--- src/rtl/led_sequencer.sv ---
// -----------------------------------------------------------------------------
// led_sequencer
// LED pattern generator for board bring-up and status display. Steps through
// one of four patterns (shift, bounce, fill, blink) either on a free-running
// prescaler or on manual step requests while paused.
//
// Parameters:
//   N_LEDS   number of LED outputs (2..32)
//   TICK_DIV clock cycles per pattern step while free-running (>= 1)
//   CNT_W    prescaler width, 2**CNT_W > TICK_DIV
//   PWM_W    duty-cycle width (only with LED_SEQUENCER_PWM_EN)
//
// Ports:
//   i_clk    system clock
//   i_rst_n  asynchronous active-low reset
//   i_mode   pattern select: 0 SHIFT, 1 BOUNCE, 2 FILL, 3 BLINK
//   i_run    1 = free-run on prescaler, 0 = paused / manual stepping
//   i_step   manual step request, rising edge honoured only while paused
//   i_duty   PWM brightness (only with LED_SEQUENCER_PWM_EN)
//   o_leds   registered LED drive, active-high
//   o_tick   one-cycle pulse alongside every pattern step
//   o_wrap   one-cycle pulse on the step that returns to the start state
//
// Optional feature macro: LED_SEQUENCER_PWM_EN adds brightness gating of
// o_leds from a free-running PWM counter compared against i_duty.
// -----------------------------------------------------------------------------
// state (mode_q) | meaning
// ---------------+---------------------------------------------------------
// MODE_SHIFT     | single lit LED walks 0..N-1, wraps to 0
// MODE_BOUNCE    | single lit LED walks up to N-1 and back down to 0
// MODE_FILL      | thermometer fill 0..N lit, then empty
// MODE_BLINK     | all LEDs toggle between off and on
// -----------------------------------------------------------------------------
module led_sequencer #(
    parameter int N_LEDS   = 4,
    parameter int TICK_DIV = 2600000,
    parameter int CNT_W    = 32
`ifdef LED_SEQUENCER_PWM_EN
    ,
    parameter int PWM_W    = 4
`endif
) (
    input  logic              i_clk,
    input  logic              i_rst_n,
    input  logic [1:0]        i_mode,
    input  logic              i_run,
    input  logic              i_step,
`ifdef LED_SEQUENCER_PWM_EN
    input  logic [PWM_W-1:0]  i_duty,
`endif
    output logic [N_LEDS-1:0] o_leds,
    output logic              o_tick,
    output logic              o_wrap
);

    localparam int PW = $clog2(N_LEDS + 1);
    localparam logic [CNT_W-1:0] RELOAD = CNT_W'(TICK_DIV - 1);
    localparam logic [PW-1:0] POS_LAST = PW'(N_LEDS - 1);
    localparam logic [PW-1:0] POS_FULL = PW'(N_LEDS);
    localparam logic [PW-1:0] POS_ONE  = PW'(1);

    typedef enum logic [1:0] {
        MODE_SHIFT  = 2'd0,
        MODE_BOUNCE = 2'd1,
        MODE_FILL   = 2'd2,
        MODE_BLINK  = 2'd3
    } mode_t;

    mode_t             mode_q;
    logic [PW-1:0]     pos, pos_d;
    logic              dir_down, dir_down_d;
    logic [CNT_W-1:0]  cnt, cnt_d;
    logic              step_q;
    logic              mode_chg;
    logic              adv;
    logic              tick_d, wrap_d;
    logic [N_LEDS-1:0] pat_d;
    logic [N_LEDS-1:0] leds_d;

`ifdef LED_SEQUENCER_PWM_EN
    logic [PWM_W-1:0]  pwm_cnt;
`endif

    // State register: pattern position, prescaler, edge detector and the
    // registered outputs all move together so o_leds/o_tick/o_wrap align.
    always_ff @(posedge i_clk or negedge i_rst_n) begin
        if (!i_rst_n) begin
            mode_q   <= MODE_SHIFT;
            pos      <= '0;
            dir_down <= 1'b0;
            cnt      <= RELOAD;
            step_q   <= 1'b0;
            o_leds   <= N_LEDS'(1);
            o_tick   <= 1'b0;
            o_wrap   <= 1'b0;
        end else begin
            mode_q   <= mode_t'(i_mode);
            pos      <= pos_d;
            dir_down <= dir_down_d;
            cnt      <= cnt_d;
            step_q   <= i_step;
            o_leds   <= leds_d;
            o_tick   <= tick_d;
            o_wrap   <= wrap_d;
        end
    end

`ifdef LED_SEQUENCER_PWM_EN
    always_ff @(posedge i_clk or negedge i_rst_n) begin
        if (!i_rst_n) begin
            pwm_cnt <= '0;
        end else begin
            pwm_cnt <= pwm_cnt + 1'b1;
        end
    end
`endif

    // Next-state logic: prescaler / step detection and pattern advance.
    always_comb begin
        mode_chg   = (i_mode != mode_q);
        adv        = 1'b0;
        cnt_d      = RELOAD;
        pos_d      = pos;
        dir_down_d = dir_down;
        tick_d     = 1'b0;
        wrap_d     = 1'b0;

        if (i_run) begin
            if (cnt == '0) begin
                adv = 1'b1;
            end else begin
                cnt_d = cnt - 1'b1;
            end
        end else begin
            adv = i_step & ~step_q;
        end

        // A mode change restarts the new pattern and swallows any step
        // that happened to land on the same cycle.
        if (mode_chg) begin
            pos_d      = '0;
            dir_down_d = 1'b0;
            cnt_d      = RELOAD;
        end else if (adv) begin
            tick_d = 1'b1;
            case (mode_q)
                MODE_SHIFT: begin
                    if (pos == POS_LAST) begin
                        pos_d  = '0;
                        wrap_d = 1'b1;
                    end else begin
                        pos_d = pos + 1'b1;
                    end
                end
                MODE_BOUNCE: begin
                    // Turn around at either end before moving so the ends
                    // are not repeated.
                    if ((!dir_down && pos != POS_LAST) || (dir_down && pos == '0)) begin
                        pos_d = pos + 1'b1;
                    end else begin
                        pos_d = pos - 1'b1;
                    end
                    if (pos_d == POS_LAST) begin
                        dir_down_d = 1'b1;
                    end else if (pos_d == '0) begin
                        dir_down_d = 1'b0;
                        wrap_d     = 1'b1;
                    end
                end
                MODE_FILL: begin
                    if (pos == POS_FULL) begin
                        pos_d  = '0;
                        wrap_d = 1'b1;
                    end else begin
                        pos_d = pos + 1'b1;
                    end
                end
                MODE_BLINK: begin
                    if (pos == POS_ONE) begin
                        pos_d  = '0;
                        wrap_d = 1'b1;
                    end else begin
                        pos_d = POS_ONE;
                    end
                end
                default: begin
                    pos_d = '0;
                end
            endcase
        end
    end

    // Output logic: pattern for the next position. i_mode is used rather
    // than mode_q so a mode change shows the new start pattern at once;
    // without a change the two are equal.
    always_comb begin
        pat_d = '0;
        for (int i = 0; i < N_LEDS; i++) begin
            case (mode_t'(i_mode))
                MODE_SHIFT,
                MODE_BOUNCE: pat_d[i] = (pos_d == PW'(i));
                MODE_FILL:   pat_d[i] = (PW'(i) < pos_d);
                MODE_BLINK:  pat_d[i] = (pos_d == POS_ONE);
                default:     pat_d[i] = 1'b0;
            endcase
        end
`ifdef LED_SEQUENCER_PWM_EN
        leds_d = pat_d & {N_LEDS{pwm_cnt < i_duty}};
`else
        leds_d = pat_d;
`endif
    end

endmodule

--- config.mk ---
export PLATFORM = asap7
export DESIGN_NAME = led_sequencer
export DESIGN_NICKNAME = d
export VERILOG_FILES = /design/src/rtl/led_sequencer.sv
export SDC_FILE = /design/constraint.sdc
export NUM_CORES = 1
export LEC_CHECK = 0
export ABC_AREA = 1
export BUFFER_PORTS_ARGS = -buffer_cell BUFx2_ASAP7_75t_R
export CAP_MARGIN = 30
export CORE_UTILIZATION = 30
export CORNER = TC
export CTS_BUF_LIST = BUFx2_ASAP7_75t_R BUFx4_ASAP7_75t_R BUFx8_ASAP7_75t_R
export DETAILED_ROUTE_END_ITERATION = 16
export PLACE_DENSITY_LB_ADDON = 0.1
export SLEW_MARGIN = 20
export SYNTH_ARGS = -nofsm -noshare
export SYNTH_HDL_FRONTEND = slang
export SYNTH_SLANG_ARGS = --single-unit
--- constraint.sdc ---
# times in ps, capacitances in fF
create_clock -name i_clk -period 460 [get_ports i_clk]
set_clock_uncertainty 10 [all_clocks]
set_input_delay 23 -clock i_clk [delete_from_list [all_inputs] [get_ports i_clk]]
set_output_delay 23 -clock i_clk [all_outputs]
set_load 0.5 [all_outputs]
# Yosys cells after proc, flatten, opt, wreduce, memory -nomap -nowiden
# Index checks and enable logic that the tools add are counted.
[totals]
latch_bits = 0
inputBits = 6
out_inout_bits = 6
rom_bits = 0
memories = 0
ff_bits = 45
ramBits = 0
[op_classes]
addsub = 3
div_mod_pow = 0
n_bitwise = 2
reduce_logical = 16
multipliers = 0
order_cmp = 4
eq_ne = 15
mux = 34
shifts = 0
[ops]
columns = ["operator", "count"]
rows = [
  ["2-to-1 mux 32 bit", 3],
  ["logical NOT 32 bit", 1],
  ["subtractor 32 x 1 -> 32 bit, second input constant", 1],
  ["2-to-1 mux 3 bit", 8],
  ["2-to-1 mux 1 bit", 17],
  ["equality test 3 x 2 -> 1 bit, second input constant", 4],
  ["one-hot mux 3 bit (4 select lines)", 1],
  ["logical NOT 3 bit", 3],
  ["one-hot mux 1 bit (3 select lines)", 3],
  ["equality test 2 bit, second input constant", 4],
  ["equality test 3 x 1 -> 1 bit, second input constant", 2],
  ["< comparator 1 x 3 -> 1 bit, first input constant", 2],
  ["< comparator 2 x 3 -> 1 bit, first input constant", 2],
  ["equality test 2 x 1 -> 1 bit, second input constant", 2],
  ["logical NOT 2 bit", 2],
  ["one-hot mux 1 bit (4 select lines)", 1],
  ["nonzero test 2 bit", 2],
  ["adder 3 x 1 -> 3 bit, second input constant", 1],
  ["equality test 3 bit, second input constant", 1],
  ["!= test 3 x 2 -> 1 bit, second input constant", 1],
  ["AND reduction 3 bit", 1],
  ["nonzero test 3 bit", 1],
  ["OR reduction 3 bit", 1],
  ["subtractor 3 x 1 -> 3 bit, second input constant", 1],
  ["other kinds (8)", 9],
]

# Logic depth before layout (Yosys ltp)
# Gate-level depths: netlist (run 1).
[logic_depth]
ltp_word = 13
ltp_mapped = 12
mapped_depth_nobuf = 12

# Least setup slack after synthesis (run 1)
# Ideal clock, no wire load.
[synth_path]
path_type = "register to register"
startpoint = "register cnt[0]"
endpoint = "register o_leds[2]"
t_arrival_ps = 309.4
t_required_ps = 421.4
setup_slack_ps = 112.0
path_stages_with_launch = 12
path_buffers = 0
setup_ps = 28.6
cell_sequence = "DFFASRHQNx1 > NAND2x2 > NOR2x2 > NAND2x2 > NOR2x2 > NAND2x1 > AOI21x1 > NOR2x1 > OAI21x1 > INVx5 > NAND3x2 > NAND3x1"
[synth_via]
elab_chain_len = 7
[synth_rtl]
columns = ["item", "line", "source"]
rows = [
  ["start, declared", "72", "logic [CNT_W-1:0] cnt, cnt_d;"],
  ["start signal, assigned", "100", "cnt <= cnt_d;"],
  ["logical NOT 32 bit (*)", "129", "if (cnt == '0) begin"],
  ["2-to-1 mux 1 bit (*)", "129", ""],
  ["2-to-1 mux 1 bit (*)", "128", "if (i_run) begin"],
  ["2-to-1 mux 3 bit (*)", "144", "end else if (adv) begin"],
  ["2-to-1 mux 3 bit (*)", "140", "if (mode_chg) begin"],
  ["net pos_d[0]", "70", "logic [PW-1:0] pos, pos_d;"],
  ["< comparator 2 x 3 -> 1 bit (tied with other cells)", "202", "MODE_FILL: pat_d[i] = (PW'(i) < pos_d);"],
  ["one-hot mux 1 bit (3 select lines) (*)", "199", "case (mode_t'(i_mode))"],
  ["net leds_d[2]", "78", "logic [N_LEDS-1:0] leds_d;"],
  ["end signal, assigned", "102", "o_leds <= leds_d;"],
  ["end, declared", "51", "output logic [N_LEDS-1:0] o_leds,"],
]
# Mark *: on every way through the listed nets, which the timed path passes. The rest lies on a longest branch.
# A chain may end at the register's enable or synchronous reset.

# Worst setup path after layout (run 1)
# Same ends and word-level chain as after synthesis.

==> results of run 1 <==
==> state kept, by name, summed over array words and instances, names as in the netlist <==
register,cells
mode_q,2
dir_down,1
pos,3
step_q,1
o_wrap,1
o_tick,1
o_leds,4
cnt,32
==> final cells by class <==
type	count	area, um^2
Clock buffer	6	0.685
Clock inverter	2	0.160
Fill cell	657	83.8
Inverter	38	1.74
Multi-Input combinational cell	208	21.2
Sequential cell	45	17.1
Tap cell	84	2.45
Tie cell	45	1.97
Timing Repair Buffer	26	1.92
==> Yosys cell counts, types with 2 or more instances <==
cell	instances
NOR2x2	3
AO21x1	9
XOR2x2	4
XNOR2x2	2
BUFx3	3
OR3x1	19
NAND2x1	34
NAND3x1	6
NOR2x1	44
DFFASRHQNx1	45
OAI21x1	12
OA21x2	13
NAND2x2	6
NOR3x1	2
AND4x1	2
INVx1	36
AOI21x1	16
AND2x2	19
AND3x1	12
==> how the worst min path moves through the flow <==
stage	start	endpoint	slack, ps	cells past startpoint
floorplan	i_rst_n	cnt[0]$_DFF_PN1_	-14	0
global placement	i_step	step_q$_DFF_PN0_	21	1
detailed placement	i_step	step_q$_DFF_PN0_	20	1
CTS	i_rst_n	cnt[12]$_DFF_PN0_	0.2	2
global route	i_step	step_q$_DFF_PN0_	0.9	4
finish	i_step	step_q$_DFF_PN0_	4	4
==> per-layer routing <==
layer  track usage [%]  part of all wire, %  vias up  wire, um
M1                   -                    -     1044         -
M2                11.5                   46     1419       310
M3                9.35                   47       58       315
M4                1.78                  4.9       11        33
M5                1.56                  1.9        0        13
M6                   0                    0        0         0
M7                   0                    0        -         0
==> repair_timing <==
| action | CTS | global route |
|---|---|---|
| endpoints found under the hold margin | 26 | 1 |
| hold buffers | 12 | 1 |
| resized for setup | 0 | 0 |
==> kinds of logic after synthesis <==
kind of cell / after synthesis
flip-flops: 45
AO/OA/AOI/OAI: 53
XOR/XNOR: 6
AND/OR/NAND/NOR: 149
other: 1
buffers and inverters: 42
==> worst min-delay path: cells and delay by family <==
family / cells / cell delay [ps]
buffers and inverters: 4 / 68
==> placed cells by master (no fill, tap or decap), drive strengths merged, types with 13 or more instances in the layout <==
master,instances
AND2,20
AOI21,16
BUF,32
DFFASRHQN,45
INV,40
NAND2,40
NOR2,47
OA21,13
OR3,19
TIEHI,45
==> report_power, final <==
part | switching [W] | total (W) | internal [W]
Clock | 0.0000404 | 0.0000693 | 0.0000290
Sequential | 0.00000156 | 0.0000797 | 0.0000781
Combinational | 0.0000171 | 0.0000248 | 0.00000766
Total | 0.0000590 | 0.000174 | 0.000115
==> per-stage QoR <==
step	power, W	std cells	instance area [um^2]	hold slack (ps)	setup slack, ps
2_1_floorplan	0.0000992	340	42.3	-13.7	112
5_1_grt	0.000182	454	47.2	0.944	70.6
3_3_place_gp	0.000106	433	45.4	20.6	89.7
4_1_cts	0.000176	453	47.2	0.186	88.8
6_report	0.000174	454	47.2	3.78	91.1
3_5_place_dp	0.000106	433	45.4	20.2	87.2
==> out/qor.log, run 1 <==
qor: critical_path.critical_path.cell_chain NAND2x2, NOR2x2, NAND2x2, NOR2x2, NAND2x1, AOI21x1, NOR2x1, OAI21x1, INVx5, NAND3x2, NAND3x1
qor: global_routing.grtUsageTotal 4.94%
qor: critical_path.reg2reg_depth 11
qor: critical_path.timing.setup.critical_path_class reg -> reg
qor: synth.synth_warnings 1
qor: clock_network.tritoncts built
qor: synth.synth_adder_area_share 0%
qor: run.maxCapViolCount 0
qor: critical_path.crit_path_max_fanout 8
qor: clock_network.cts.repair_timing.setup_buffer_count 0
qor: global_routing.grt_pass1_wl 1.14 mm
qor: sta.setup-tns-final 0 ps
qor: synth.synthesis.instances 296
qor: power_and_ir_drop.vdd_drop_max 1.05 mV
qor: critical_path.critPathCaptureType flip-flop
qor: synth.yosysUniqueCellTypes 28
qor: synth.synth.yosys.seq_area_share 42.2%
qor: placed_design.dpl.hpwl 504 um
qor: global_routing.maximum_number_of_pins_on_one_net_before_global_route_repair 37
qor: final_layout.insertedDiodeCount 0
qor: synth.synth_top_area_cell DFFASRHQNx1
qor: final_layout.final_nets 375
qor: floorplan.die_area 185 um^2
qor: synth.synth-compound-area-share 14.5%
qor: critical_path.worst_setup_path_endpoint o_leds[2]$_DFF_PN0_
qor: routing.post_drt_wl_per_cell 1.48 um
qor: routing.finalWirelength 672 um
qor: critical_path.cp.depth 11
qor: synth.xor_xnor_cell_area_share_of_the_yosys_netlist 2.38%
qor: synth.commonest_register_cell_after_synthesis DFFASRHQNx1
qor: clock_network.clock_tree_buf_depth 2
qor: final_layout.area_growth_syn_to_layout 16.8%
qor: critical_path.timing.critical_path.buf_inv 1
qor: power_and_ir_drop.power_density 3680 nW/um^2
qor: worst_hold_path.timing.hold.worst.class in -> reg
qor: placed_design.gpl.final_weighted_congestion 0.513
qor: critical_path.critPathRequiredTime 491 ps
qor: synth.synth-simple-area-share 35.7%
qor: floorplan.core_area 131 um^2
qor: routing.detail_route.vias_per_cell 5.58
qor: outcome.status finished, final reports clean
qor: clock_network.cts_num_sinks 45
qor: floorplan.fp-row-count 42
qor: synth.syn-mean-instance-area 0.137 um^2
qor: placed_design.buffer_ports.inserted 11
qor: synth.synth_top_cell_area_share 42.2%
qor: routing.ant_nets 0
qor: critical_path.timing.reg2reg.setup_slack 91 ps
qor: floorplan.start_util 30.8%
qor: sta.final_max_slew_viol_count 0
qor: floorplan.die_h 13.6 um
qor: sta.highest_clock_rate 2.71 GHz
qor: critical_path.crit_path_start cnt[0]$_DFF_PN1_
qor: sta.final_hold_viol_count 0
qor: critical_path.slowest_stage_cell_cp DFFASRHQNx1
qor: critical_path.cp.arrival 400 ps
qor: sta.timing.final.setup_violations 0
qor: synth.synth_area 40.4 um^2
qor: critical_path.worst_r2r_startpoint cnt[0]$_DFF_PN1_
qor: final_layout.final_core_utilization 36.0%
qor: power_and_ir_drop.total_leakage_power 33.5 nW
qor: sta.grt_setup_unrepaired no
qor: floorplan.chipWidth 13.6 um
qor: sta.relSlewSlack 38.4%
qor: clock_network.cts_buffers 5
qor: critical_path.reg2reg_to o_leds[2]$_DFF_PN0_
qor: routing.drt_pre_antenna_iters 4
qor: clock_network.clkSlewWorstSetupHoldPaths 27 ps
qor: critical_path.critical-path-max-stage-delay 79 ps
qor: synth.netlist_top_cells_area DFFASRHQNx1 (42%), NOR2x1 (9.5%), NAND2x1 (7.4%)
qor: synth.ffs_w_async_s_r_synth 100%
qor: clock_network.htreeDepth 2
qor: final_layout.drive_gt1_share 23.0%
qor: synth.register_bit_count_reported_by_yosys 45
qor: critical_path.critical_path.top_delay_family simple AND/OR/NAND/NOR gates
qor: critical_path.critPathLaunchType flip-flop
qor: global_routing.overflow 0
qor: sta.worst_slew_pin_slew 197 ps
qor: routing.route.detailed.drc 0
qor: routing.dr_vias 2532
qor: global_routing.first_global_vias 2465
qor: synth.largest_family_of_logic_cells_by_synthesized_area simple AND/OR/NAND/NOR gates
qor: sta.post-route-period-util 80.2%
qor: sta.min_period 369 ps
qor: floorplan.top_ports 12
qor: routing.dr.first_iter.drc_count 26
qor: clock_network.root_buffer_master BUFx4
qor: clock_network.insertion_delay 60 ps
Note: power is estimated with default switching activity, not from simulation.
==> inputs of run 2 (changes only) <==
ABC_AREA = 0   (was 1)
clock period = 340 ps   (was 460 ps; I/O delays follow)
==> run 2 against run 1 <==
Net effect: first-iteration DRC count rose to 3.2 times the previous value; die area fell by 6.0%; flip-flop and latch count did not move; wire length grew 2.5%; critical path type unchanged; fmax rose by 10%; largest power group unchanged; non-clock buffer count is 54 higher; global-route usage increased by 0.25 points; utilization rose by 3.8 points; design area grew 3.8%; power grew 31%.
==> out/qor.log, run 2 <==
qor: synth.synth.yosys.seq_area_share 45.4% [was 42.2%]
qor: clock_network.clkSlewWorstSetupHoldPaths 26 ps [was 27 ps]
qor: final_layout.largest_register_ffs 32 [unchanged]
qor: run.maxCapViolCount 0 [unchanged]
qor: final_layout.insertedDiodeCount 0 [unchanged]
qor: critical_path.critPathLaunchType flip-flop [unchanged]
qor: floorplan.core_area 123 um^2 [was 131 um^2]
qor: synth.netlist_top_cells_area DFFASRHQNx1 (45%), XNOR2x2 (7.7%), AND2x2 (5.6%) [was DFFASRHQNx1 (42%), NOR2x1 (9.5%), NAND2x1 (7.4%)]
qor: synth.synthesis.instances 244 [was 296]
qor: final_layout.area_growth_syn_to_layout 30.4% [was 16.8%]
qor: synth.synthTopCellsByCount DFFASRHQNx1 (45), AND2x2 (24), NAND2x1 (23) [was DFFASRHQNx1 (45), NOR2x1 (44), INVx1 (36)]
qor: final_layout.top_regs cnt: 32 flops, o_leds: 4 flops, pos: 3 flops [unchanged]
qor: routing.ant_nets 0 [unchanged]
qor: final_layout.drive_gt1_share 46.7% [was 23.0%]
qor: routing.drt_pre_antenna_iters 3 [was 4]
qor: outcome.status finished, final reports clean [unchanged]
qor: clock_network.root_buffer_master BUFx4 [unchanged]
qor: critical_path.critPathRequiredTime 374 ps [was 491 ps]
qor: synth.synth_top_area_cell DFFASRHQNx1 [unchanged]
qor: floorplan.start_util 30.5% [was 30.8%]
qor: synth.syn-mean-instance-area 0.154 um^2 [was 0.137 um^2]
qor: final_layout.layout.filler_cells 655 [was 657]
qor: sta.timing.final.setup_violations 0 [unchanged]
qor: global_routing.global_route.usage.m4 1.31% [was 1.78%]
qor: routing.finalWirelength 689 um [was 672 um]
qor: routing.detail_route.vias_per_cell 5.82 [was 5.58]
qor: final_layout.final_nets 373 [was 375]
qor: sta.final_hold_viol_count 0 [unchanged]
qor: synth.commonest_register_cell_after_synthesis DFFASRHQNx1 [unchanged]
qor: floorplan.top_ports 12 [unchanged]
qor: global_routing.grt_util_m2 11.3% [was 11.5%]
qor: routing.route.detailed.drc 0 [unchanged]
qor: power_and_ir_drop.vdd_drop_max 2.03 mV [was 1.05 mV]
qor: floorplan.fp-row-count 41 [was 42]
qor: clock_network.clock_tree_buf_depth 2 [unchanged]
qor: placed_design.buffer_ports.inserted 11 [unchanged]
qor: synth.synth_warnings 1 [unchanged]
qor: global_routing.overflow 0 [unchanged]
qor: synth.synth_area 37.6 um^2 [was 40.4 um^2]
qor: sta.hold-worst-slack 2.00 ps [was 3.78 ps]
qor: worst_hold_path.timing.hold.worst.class in -> async [was in -> reg]
qor: global_routing.grtUsageTotal 5.19% [was 4.94%]
qor: final_layout.mostFrequentLayoutCell BUFx3
qor: floorplan.die_area 174 um^2 [was 185 um^2]
qor: critical_path.critPathCaptureType flip-flop [unchanged]
qor: power_and_ir_drop.total_leakage_power 45.0 nW [was 33.5 nW]
qor: synth.yosysUniqueCellTypes 31 [was 28]
qor: placed_design.dpl.hpwl 483 um [was 504 um]
qor: clock_network.tritoncts built [unchanged]
qor: final_layout.layout.cells.most_common_list BUFx3 (55), DFFASRHQNx1 (45), TIEHIx1 (45), BUFx2 (25), AND2x2 (24) [was DFFASRHQNx1 (45), TIEHIx1 (45), NOR2x1 (44), INVx1 (36), NAND2x1 (34)]
qor: critical_path.crit_path_max_fanout 5 [was 8]
qor: sta.min_period 335 ps [was 369 ps]
qor: floorplan.chipWidth 13.2 um [was 13.6 um]
qor: sta.relSlewSlack 67.3% [was 38.4%]
qor: critical_path.timing.setup.critical_path_class reg -> reg [unchanged]
qor: clock_network.cts_num_sinks 45 [unchanged]
qor: power_and_ir_drop.power_density 4640 nW/um^2 [was 3680 nW/um^2]
qor: sta.worst_slew_pin_slew 105 ps [was 197 ps]
qor: global_routing.use_m3 10.6% [was 9.35%]
qor: synth.ffs_w_async_s_r_synth 100% [unchanged]
qor: synth.register_bit_count_reported_by_yosys 45 [unchanged]
qor: global_routing.first_global_vias 2492 [was 2465]
qor: sta.highest_clock_rate 2.98 GHz [was 2.71 GHz]
qor: sta.setup-tns-final 0 ps [unchanged]
qor: sta.grt_setup_unrepaired yes [was no]
qor: global_routing.grt.busiest_layer M2 [unchanged]
qor: clock_network.insertion_delay 59 ps [was 60 ps]
qor: routing.dr.first_iter.drc_count 82 [was 26]
qor: global_routing.maximum_number_of_pins_on_one_net_before_global_route_repair 30 [was 37]
qor: final_layout.regMostFlops cnt [unchanged]
qor: sta.post-route-period-util 98.6% [was 80.2%]
qor: floorplan.die_h 13.2 um [was 13.6 um]
qor: synth.yosysMostFrequentCell DFFASRHQNx1 [unchanged]
qor: final_layout.final_core_utilization 39.8% [was 36.0%]
qor: clock_network.cts_buffers 5 [unchanged]
qor: critical_path.cp.arrival 369 ps [was 400 ps]
qor: synth.synth_top_cell_area_share 45.4% [was 42.2%]
qor: global_routing.grt_pass1_wl 1.15 mm [was 1.14 mm]
qor: routing.dr_vias 2621 [was 2532]
qor: placed_design.gpl.final_weighted_congestion 0.495 [was 0.513]
qor: clock_network.htreeDepth 2 [unchanged]
qor: routing.post_drt_wl_per_cell 1.53 um [was 1.48 um]
qor: sta.final_max_slew_viol_count 0 [unchanged]
-- run 2: path summary, 6_finish.rpt --
path                                 startpoint              endpoint  slack (ps)  depth (start not counted)
min                                     i_rst_n     cnt[13]$_DFF_PN1_           2                          3
max reg2reg                    cnt[2]$_DFF_PN1_     cnt[30]$_DFF_PN0_           5                          7
min in group i_clk                    i_mode[0]   mode_q[0]$_DFF_PN0_           5                          4
min reg2reg                dir_down$_DFFE_PN0P_  dir_down$_DFFE_PN0P_          69                          2
max                            cnt[2]$_DFF_PN1_     cnt[30]$_DFF_PN0_           5                          7
max in group asynchronous               i_rst_n   o_leds[3]$_DFF_PN0_         235                          4
-- run 2: through the flow --
stage / worst slack (ps) / instances / power, W / instance area, um^2
global placement: -4.42 / 424 / 0.000136 / 46.7
global route: -4.61 / 450 / 0.000238 / 49.0
finish: 4.76 / 450 / 0.000228 / 49.0
CTS: 1.46 / 449 / 0.000232 / 48.8
detailed placement: -6.59 / 424 / 0.000136 / 46.7
floorplan: -33.0 / 288 / 0.000126 / 39.6
-- run 2: critical path, stage by stage (launching register included) --
cell and delay, ps:
DFFASRHQNx1 63, AND4x2 47, AND4x2 40, AND4x2 37, AND4x2 43, AND4x1 36
XNOR2x1 24, AND2x4 20
-- run 2: area by class of cell --
type	instances	area, um^2	area share (%)
clock buffer	7	0.758	1.55
clock inverter	1	0.0729	0.149
inverter	21	0.977	1.99
multi-input combinational	169	19.0	38.8
sequential	45	17.1	34.8
tap	82	2.39	4.88
tie	45	1.97	4.02
timing repair buffer	80	6.77	13.8
-- run 2: cells by family (layout without fill, tap and decap cells) --
group,after synthesis,in the layout,share of synthesized area [%]
compound gates,28,28,8.89
xor+xnor,31,31,13.3
fa+ha+maj,1,1,0.349
buf+inv,29,109,4.31
flops,45,45,45.4
other cells,1,45,0.116
simple gates,109,109,27.7
-- run 2: power breakdown --
| group | internal [W] | total [W] | switching [W] |
|---|---|---|---|
| combinational | 0.0000115 | 0.0000295 | 0.0000180 |
| sequential | 0.000104 | 0.000106 | 0.00000116 |
| clock | 0.0000406 | 0.0000924 | 0.0000518 |
-- run 2: routing by layer --
metal / wire, um / up-vias
M7: 0 / -
M2: 288 / 1501
M3: 357 / 73
M6: 0 / 0
M5: 19 / 0
M4: 24 / 13
M1: - / 1034
-- run 2: what timing repair did --
| item | 4_1_cts | 5_1_grt |
|---|---|---|
| hold buffers | 13 | 0 |
| resized for setup | 3 | 2 |
| pin swaps | 7 | 5 |
| setup buffers | 4 | 1 |
| hold endpoints to repair | 23 | 0 |
| setup endpoints to repair | 8 | 8 |
==> inputs of run 3 (changes only) <==
clock period = 410 ps   (was 340 ps; I/O delays follow)
==> run 3 against run 2 <==
Net effect: the run now ends with negative hold slack unresolved; clock power is 24% lower; power is 21% lower; critical endpoint unchanged; sequential share of layout area rose by 3.7 points; worst hold slack got worse by 5.5 ps; largest power group unchanged; flip-flop and latch count is the same; design area down 9.7%; fmax fell by 9.7%; largest cell class unchanged.
==> out/qor.log, run 3 (synthesized netlist as in run 2, its figures left out) <==
qor: floorplan.fp-row-count 41 [unchanged]
qor: final_layout.layout.filler_cells 611 [was 655]
qor: global_routing.first_global_vias 2142 [was 2492]
qor: critical_path.critPathCaptureType flip-flop [unchanged]
qor: floorplan.chipWidth 13.2 um [unchanged]
qor: critical_path.critical_path.top_delay_family simple AND/OR/NAND/NOR gates [unchanged]
qor: critical_path.critical-path-max-stage-delay 73 ps [was 63 ps]
qor: final_layout.final_nets 323 [was 373]
qor: routing.route.m4.wl 26 um [was 24 um]
qor: critical_path.timing.critical_path.buf_inv 0 [unchanged]
qor: routing.routed-wl-m3 308 um [was 357 um]
qor: critical_path.critPathRequiredTime 445 ps [was 374 ps]
qor: routing.finalWirelength 654 um [was 689 um]
qor: final_layout.drive_gt1_share 37.1% [was 46.7%]
qor: routing.ant_nets 0 [unchanged]
qor: sta.final_max_slew_viol_count 0 [unchanged]
qor: sta.highest_clock_rate 2.69 GHz [was 2.98 GHz]
qor: final_layout.top_regs cnt: 32 flops, o_leds: 4 flops, pos: 3 flops [unchanged]
qor: global_routing.grtUsageTotal 4.79% [was 5.19%]
qor: power_and_ir_drop.total_leakage_power 34.5 nW [was 45.0 nW]
qor: power_and_ir_drop.total_switching_power 0.0000608 W [was 0.0000709 W]
qor: critical_path.critical_path.cell_chain AND4x1, AND4x2, AND4x2, AND4x2, AND4x1, XNOR2x1, AND2x4 [was AND4x2, AND4x2, AND4x2, AND4x2, AND4x1, XNOR2x1, AND2x4]
qor: power_and_ir_drop.netSwitchingFraction 33.8% [was 31.2%]
qor: placed_design.gpl.final_weighted_congestion 0.504 [was 0.495]
qor: critical_path.cp.depth 7 [unchanged]
qor: routing.detail_route.vias_per_cell 6.05 [was 5.82]
qor: final_layout.insertedDiodeCount 0 [unchanged]
qor: final_layout.regMostFlops cnt [unchanged]
qor: power_and_ir_drop.power_density 4070 nW/um^2 [was 4640 nW/um^2]
qor: outcome.status complete, but fails checks [was finished, final reports clean]
qor: routing.dr.first_iter.drc_count 51 [was 82]
qor: clock_network.root_buffer_master BUFx4 [unchanged]
qor: sta.relSlewSlack 35.7% [was 67.3%]
qor: critical_path.cp.arrival 406 ps [was 369 ps]
qor: final_layout.area_growth_syn_to_layout 17.8% [was 30.4%]
qor: sta.grt_setup_unrepaired no [was yes]
qor: global_routing.grt_pass1_wl 1.08 mm [was 1.15 mm]
qor: placed_design.dpl.hpwl 444 um [was 483 um]
qor: clock_network.clock_tree_buf_depth 2 [unchanged]
qor: sta.final_hold_viol_count 4 [was 0]
qor: power_and_ir_drop.power 0.000180 W [was 0.000228 W]
qor: placed_design.placedCellCount 381 [was 424]
qor: final_layout.layout.cell_area.non_filler 44.3 um^2 [was 49.0 um^2]
qor: clock_network.tritoncts built [unchanged]
qor: placed_design.buffer_ports.inserted 11 [unchanged]
qor: floorplan.die_area 174 um^2 [unchanged]
qor: clock_network.clkSlewWorstSetupHoldPaths 29 ps [was 26 ps]
qor: critical_path.critPathLaunchType flip-flop [unchanged]
qor: power_and_ir_drop.pwr-share-comb 12.1% [was 13.0%]
qor: final_layout.multiInputGateArea 18.9 um^2 [was 19.0 um^2]
qor: routing.topRoutingLayerUsed M5 [unchanged]
qor: floorplan.start_util 30.5% [unchanged]
qor: critical_path.reg2reg_depth 7 [unchanged]
qor: placed_design.placement.cell_area 42.7 um^2 [was 46.7 um^2]
qor: floorplan.top_ports 12 [unchanged]
qor: sta.setup-tns-final 0 ps [unchanged]
qor: global_routing.overflow 0 [unchanged]
qor: power_and_ir_drop.seq_power_share 48.9% [was 46.4%]
qor: final_layout.final_cells 400 [was 450]
qor: sta.min_period 371 ps [was 335 ps]
qor: sta.post-route-period-util 90.5% [was 98.6%]
qor: clock_network.cts_buffers 5 [unchanged]
qor: power_and_ir_drop.vdd_drop_max 1.90 mV [was 2.03 mV]
qor: final_layout.final_core_utilization 35.9% [was 39.8%]
qor: final_layout.layout.cells.most_common_list DFFASRHQNx1 (45), TIEHIx1 (45), AND2x2 (24), NAND2x1 (23) [was BUFx3 (55), DFFASRHQNx1 (45), TIEHIx1 (45), BUFx2 (25), AND2x2 (24)]
qor: routing.dr_vias 2419 [was 2621]
qor: sta.hold-worst-slack -3.54 ps [was 2.00 ps]
qor: sta.worst_slew_pin_slew 206 ps [was 105 ps]
qor: floorplan.die_h 13.2 um [unchanged]
qor: floorplan.core_area 123 um^2 [unchanged]
qor: clock_network.htreeDepth 2 [unchanged]
qor: critical_path.slowest_stage_cell_cp DFFASRHQNx1 [unchanged]
qor: routing.drt_pre_antenna_iters 3 [unchanged]
qor: power_and_ir_drop.p_int 0.000119 W [was 0.000157 W]
qor: sta.timing.final.setup_violations 0 [unchanged]
qor: global_routing.maximum_number_of_pins_on_one_net_before_global_route_repair 37 [was 30]
qor: critical_path.timing.setup.critical_path_class reg -> reg [unchanged]
qor: critical_path.cpMostUsedCell AND4x2 [unchanged]
qor: routing.route.detailed.drc 0 [unchanged]
qor: final_layout.layout.area.seq 17.1 um^2 [unchanged]
qor: critical_path.crit_path_max_fanout 6 [was 5]
qor: worst_hold_path.timing.hold.worst.class in -> async [unchanged]
qor: outcome.failed_checks negative hold slack
qor: final_layout.largest_register_ffs 32 [unchanged]
qor: routing.wire_length_the_detailed_router_placed_on_m2 302 um [was 288 um]
qor: routing.post_drt_wl_per_cell 1.64 um [was 1.53 um]
qor: power_and_ir_drop.clock_power_share 39.0% [was 40.6%]
qor: clock_network.cts_num_sinks 45 [unchanged]
qor: clock_network.insertion_delay 59 ps [about the same]
qor: run.maxCapViolCount 0 [unchanged]
run 3: routing by layer:
layer | track usage, % | vias up
M7 | 0 | -
M6 | 0 | 0
M5 | 1.52 | 0
M4 | 1.20 | 13
M3 | 8.70 | 55
M2 | 12.2 | 1418
M1 | - | 933
run 3: layout make-up:
cell class / instances / share of cell area (%)
Multi-Input combinational cell: 169 / 42.6
Sequential cell: 45 / 38.6
Tap cell: 82 / 5.40
Timing Repair Buffer: 30 / 5.21
Tie cell: 45 / 4.45
Inverter: 21 / 2.17
Clock buffer: 5 / 1.15
Clock inverter: 3 / 0.461
run 3: path summary, 6_finish.rpt:
| path | to | start | slack [ps] |
|---|---|---|---|
| setup / recovery | cnt[30]$_DFF_PN0_ | cnt[1]$_DFF_PN1_ | 39 |
| hold reg to reg | cnt[30]$_DFF_PN0_ | cnt[30]$_DFF_PN0_ | 65 |
| hold / removal | pos[0]$_DFF_PN0_ | i_rst_n | -4 |
| max in group asynchronous | cnt[19]$_DFF_PN0_ | i_rst_n | 284 |
| min in group i_clk | mode_q[0]$_DFF_PN0_ | i_mode[0] | 10 |
| setup reg to reg | cnt[30]$_DFF_PN0_ | cnt[1]$_DFF_PN1_ | 39 |
run 3: stage by stage:
step	hold slack, ps	setup WS [ps]
after floorplan	-16.2	37.0
after detailed placement	17.5	40.4
after CTS	0.107	37.3
final	-3.54	38.9
after global placement	17.4	42.7
after global routing	0.421	30.7
run 3: what timing repair did:
item	in CTS	in global routing
hold endpoints to repair	25	1
setup buffers	0	0
hold buffers	10	1
gates resized for setup	0	0
run 3: power by group through the flow:
stage,Clock (W),Combinational [W],Sequential [W]
after detailed placement,0,0.0000203,0.0000911
after global routing,0.0000769,0.0000235,0.0000882
after floorplan,0,0.0000144,0.0000902
after CTS,0.0000731,0.0000219,0.0000882
final,0.0000702,0.0000218,0.0000882
after global placement,0,0.0000202,0.0000911
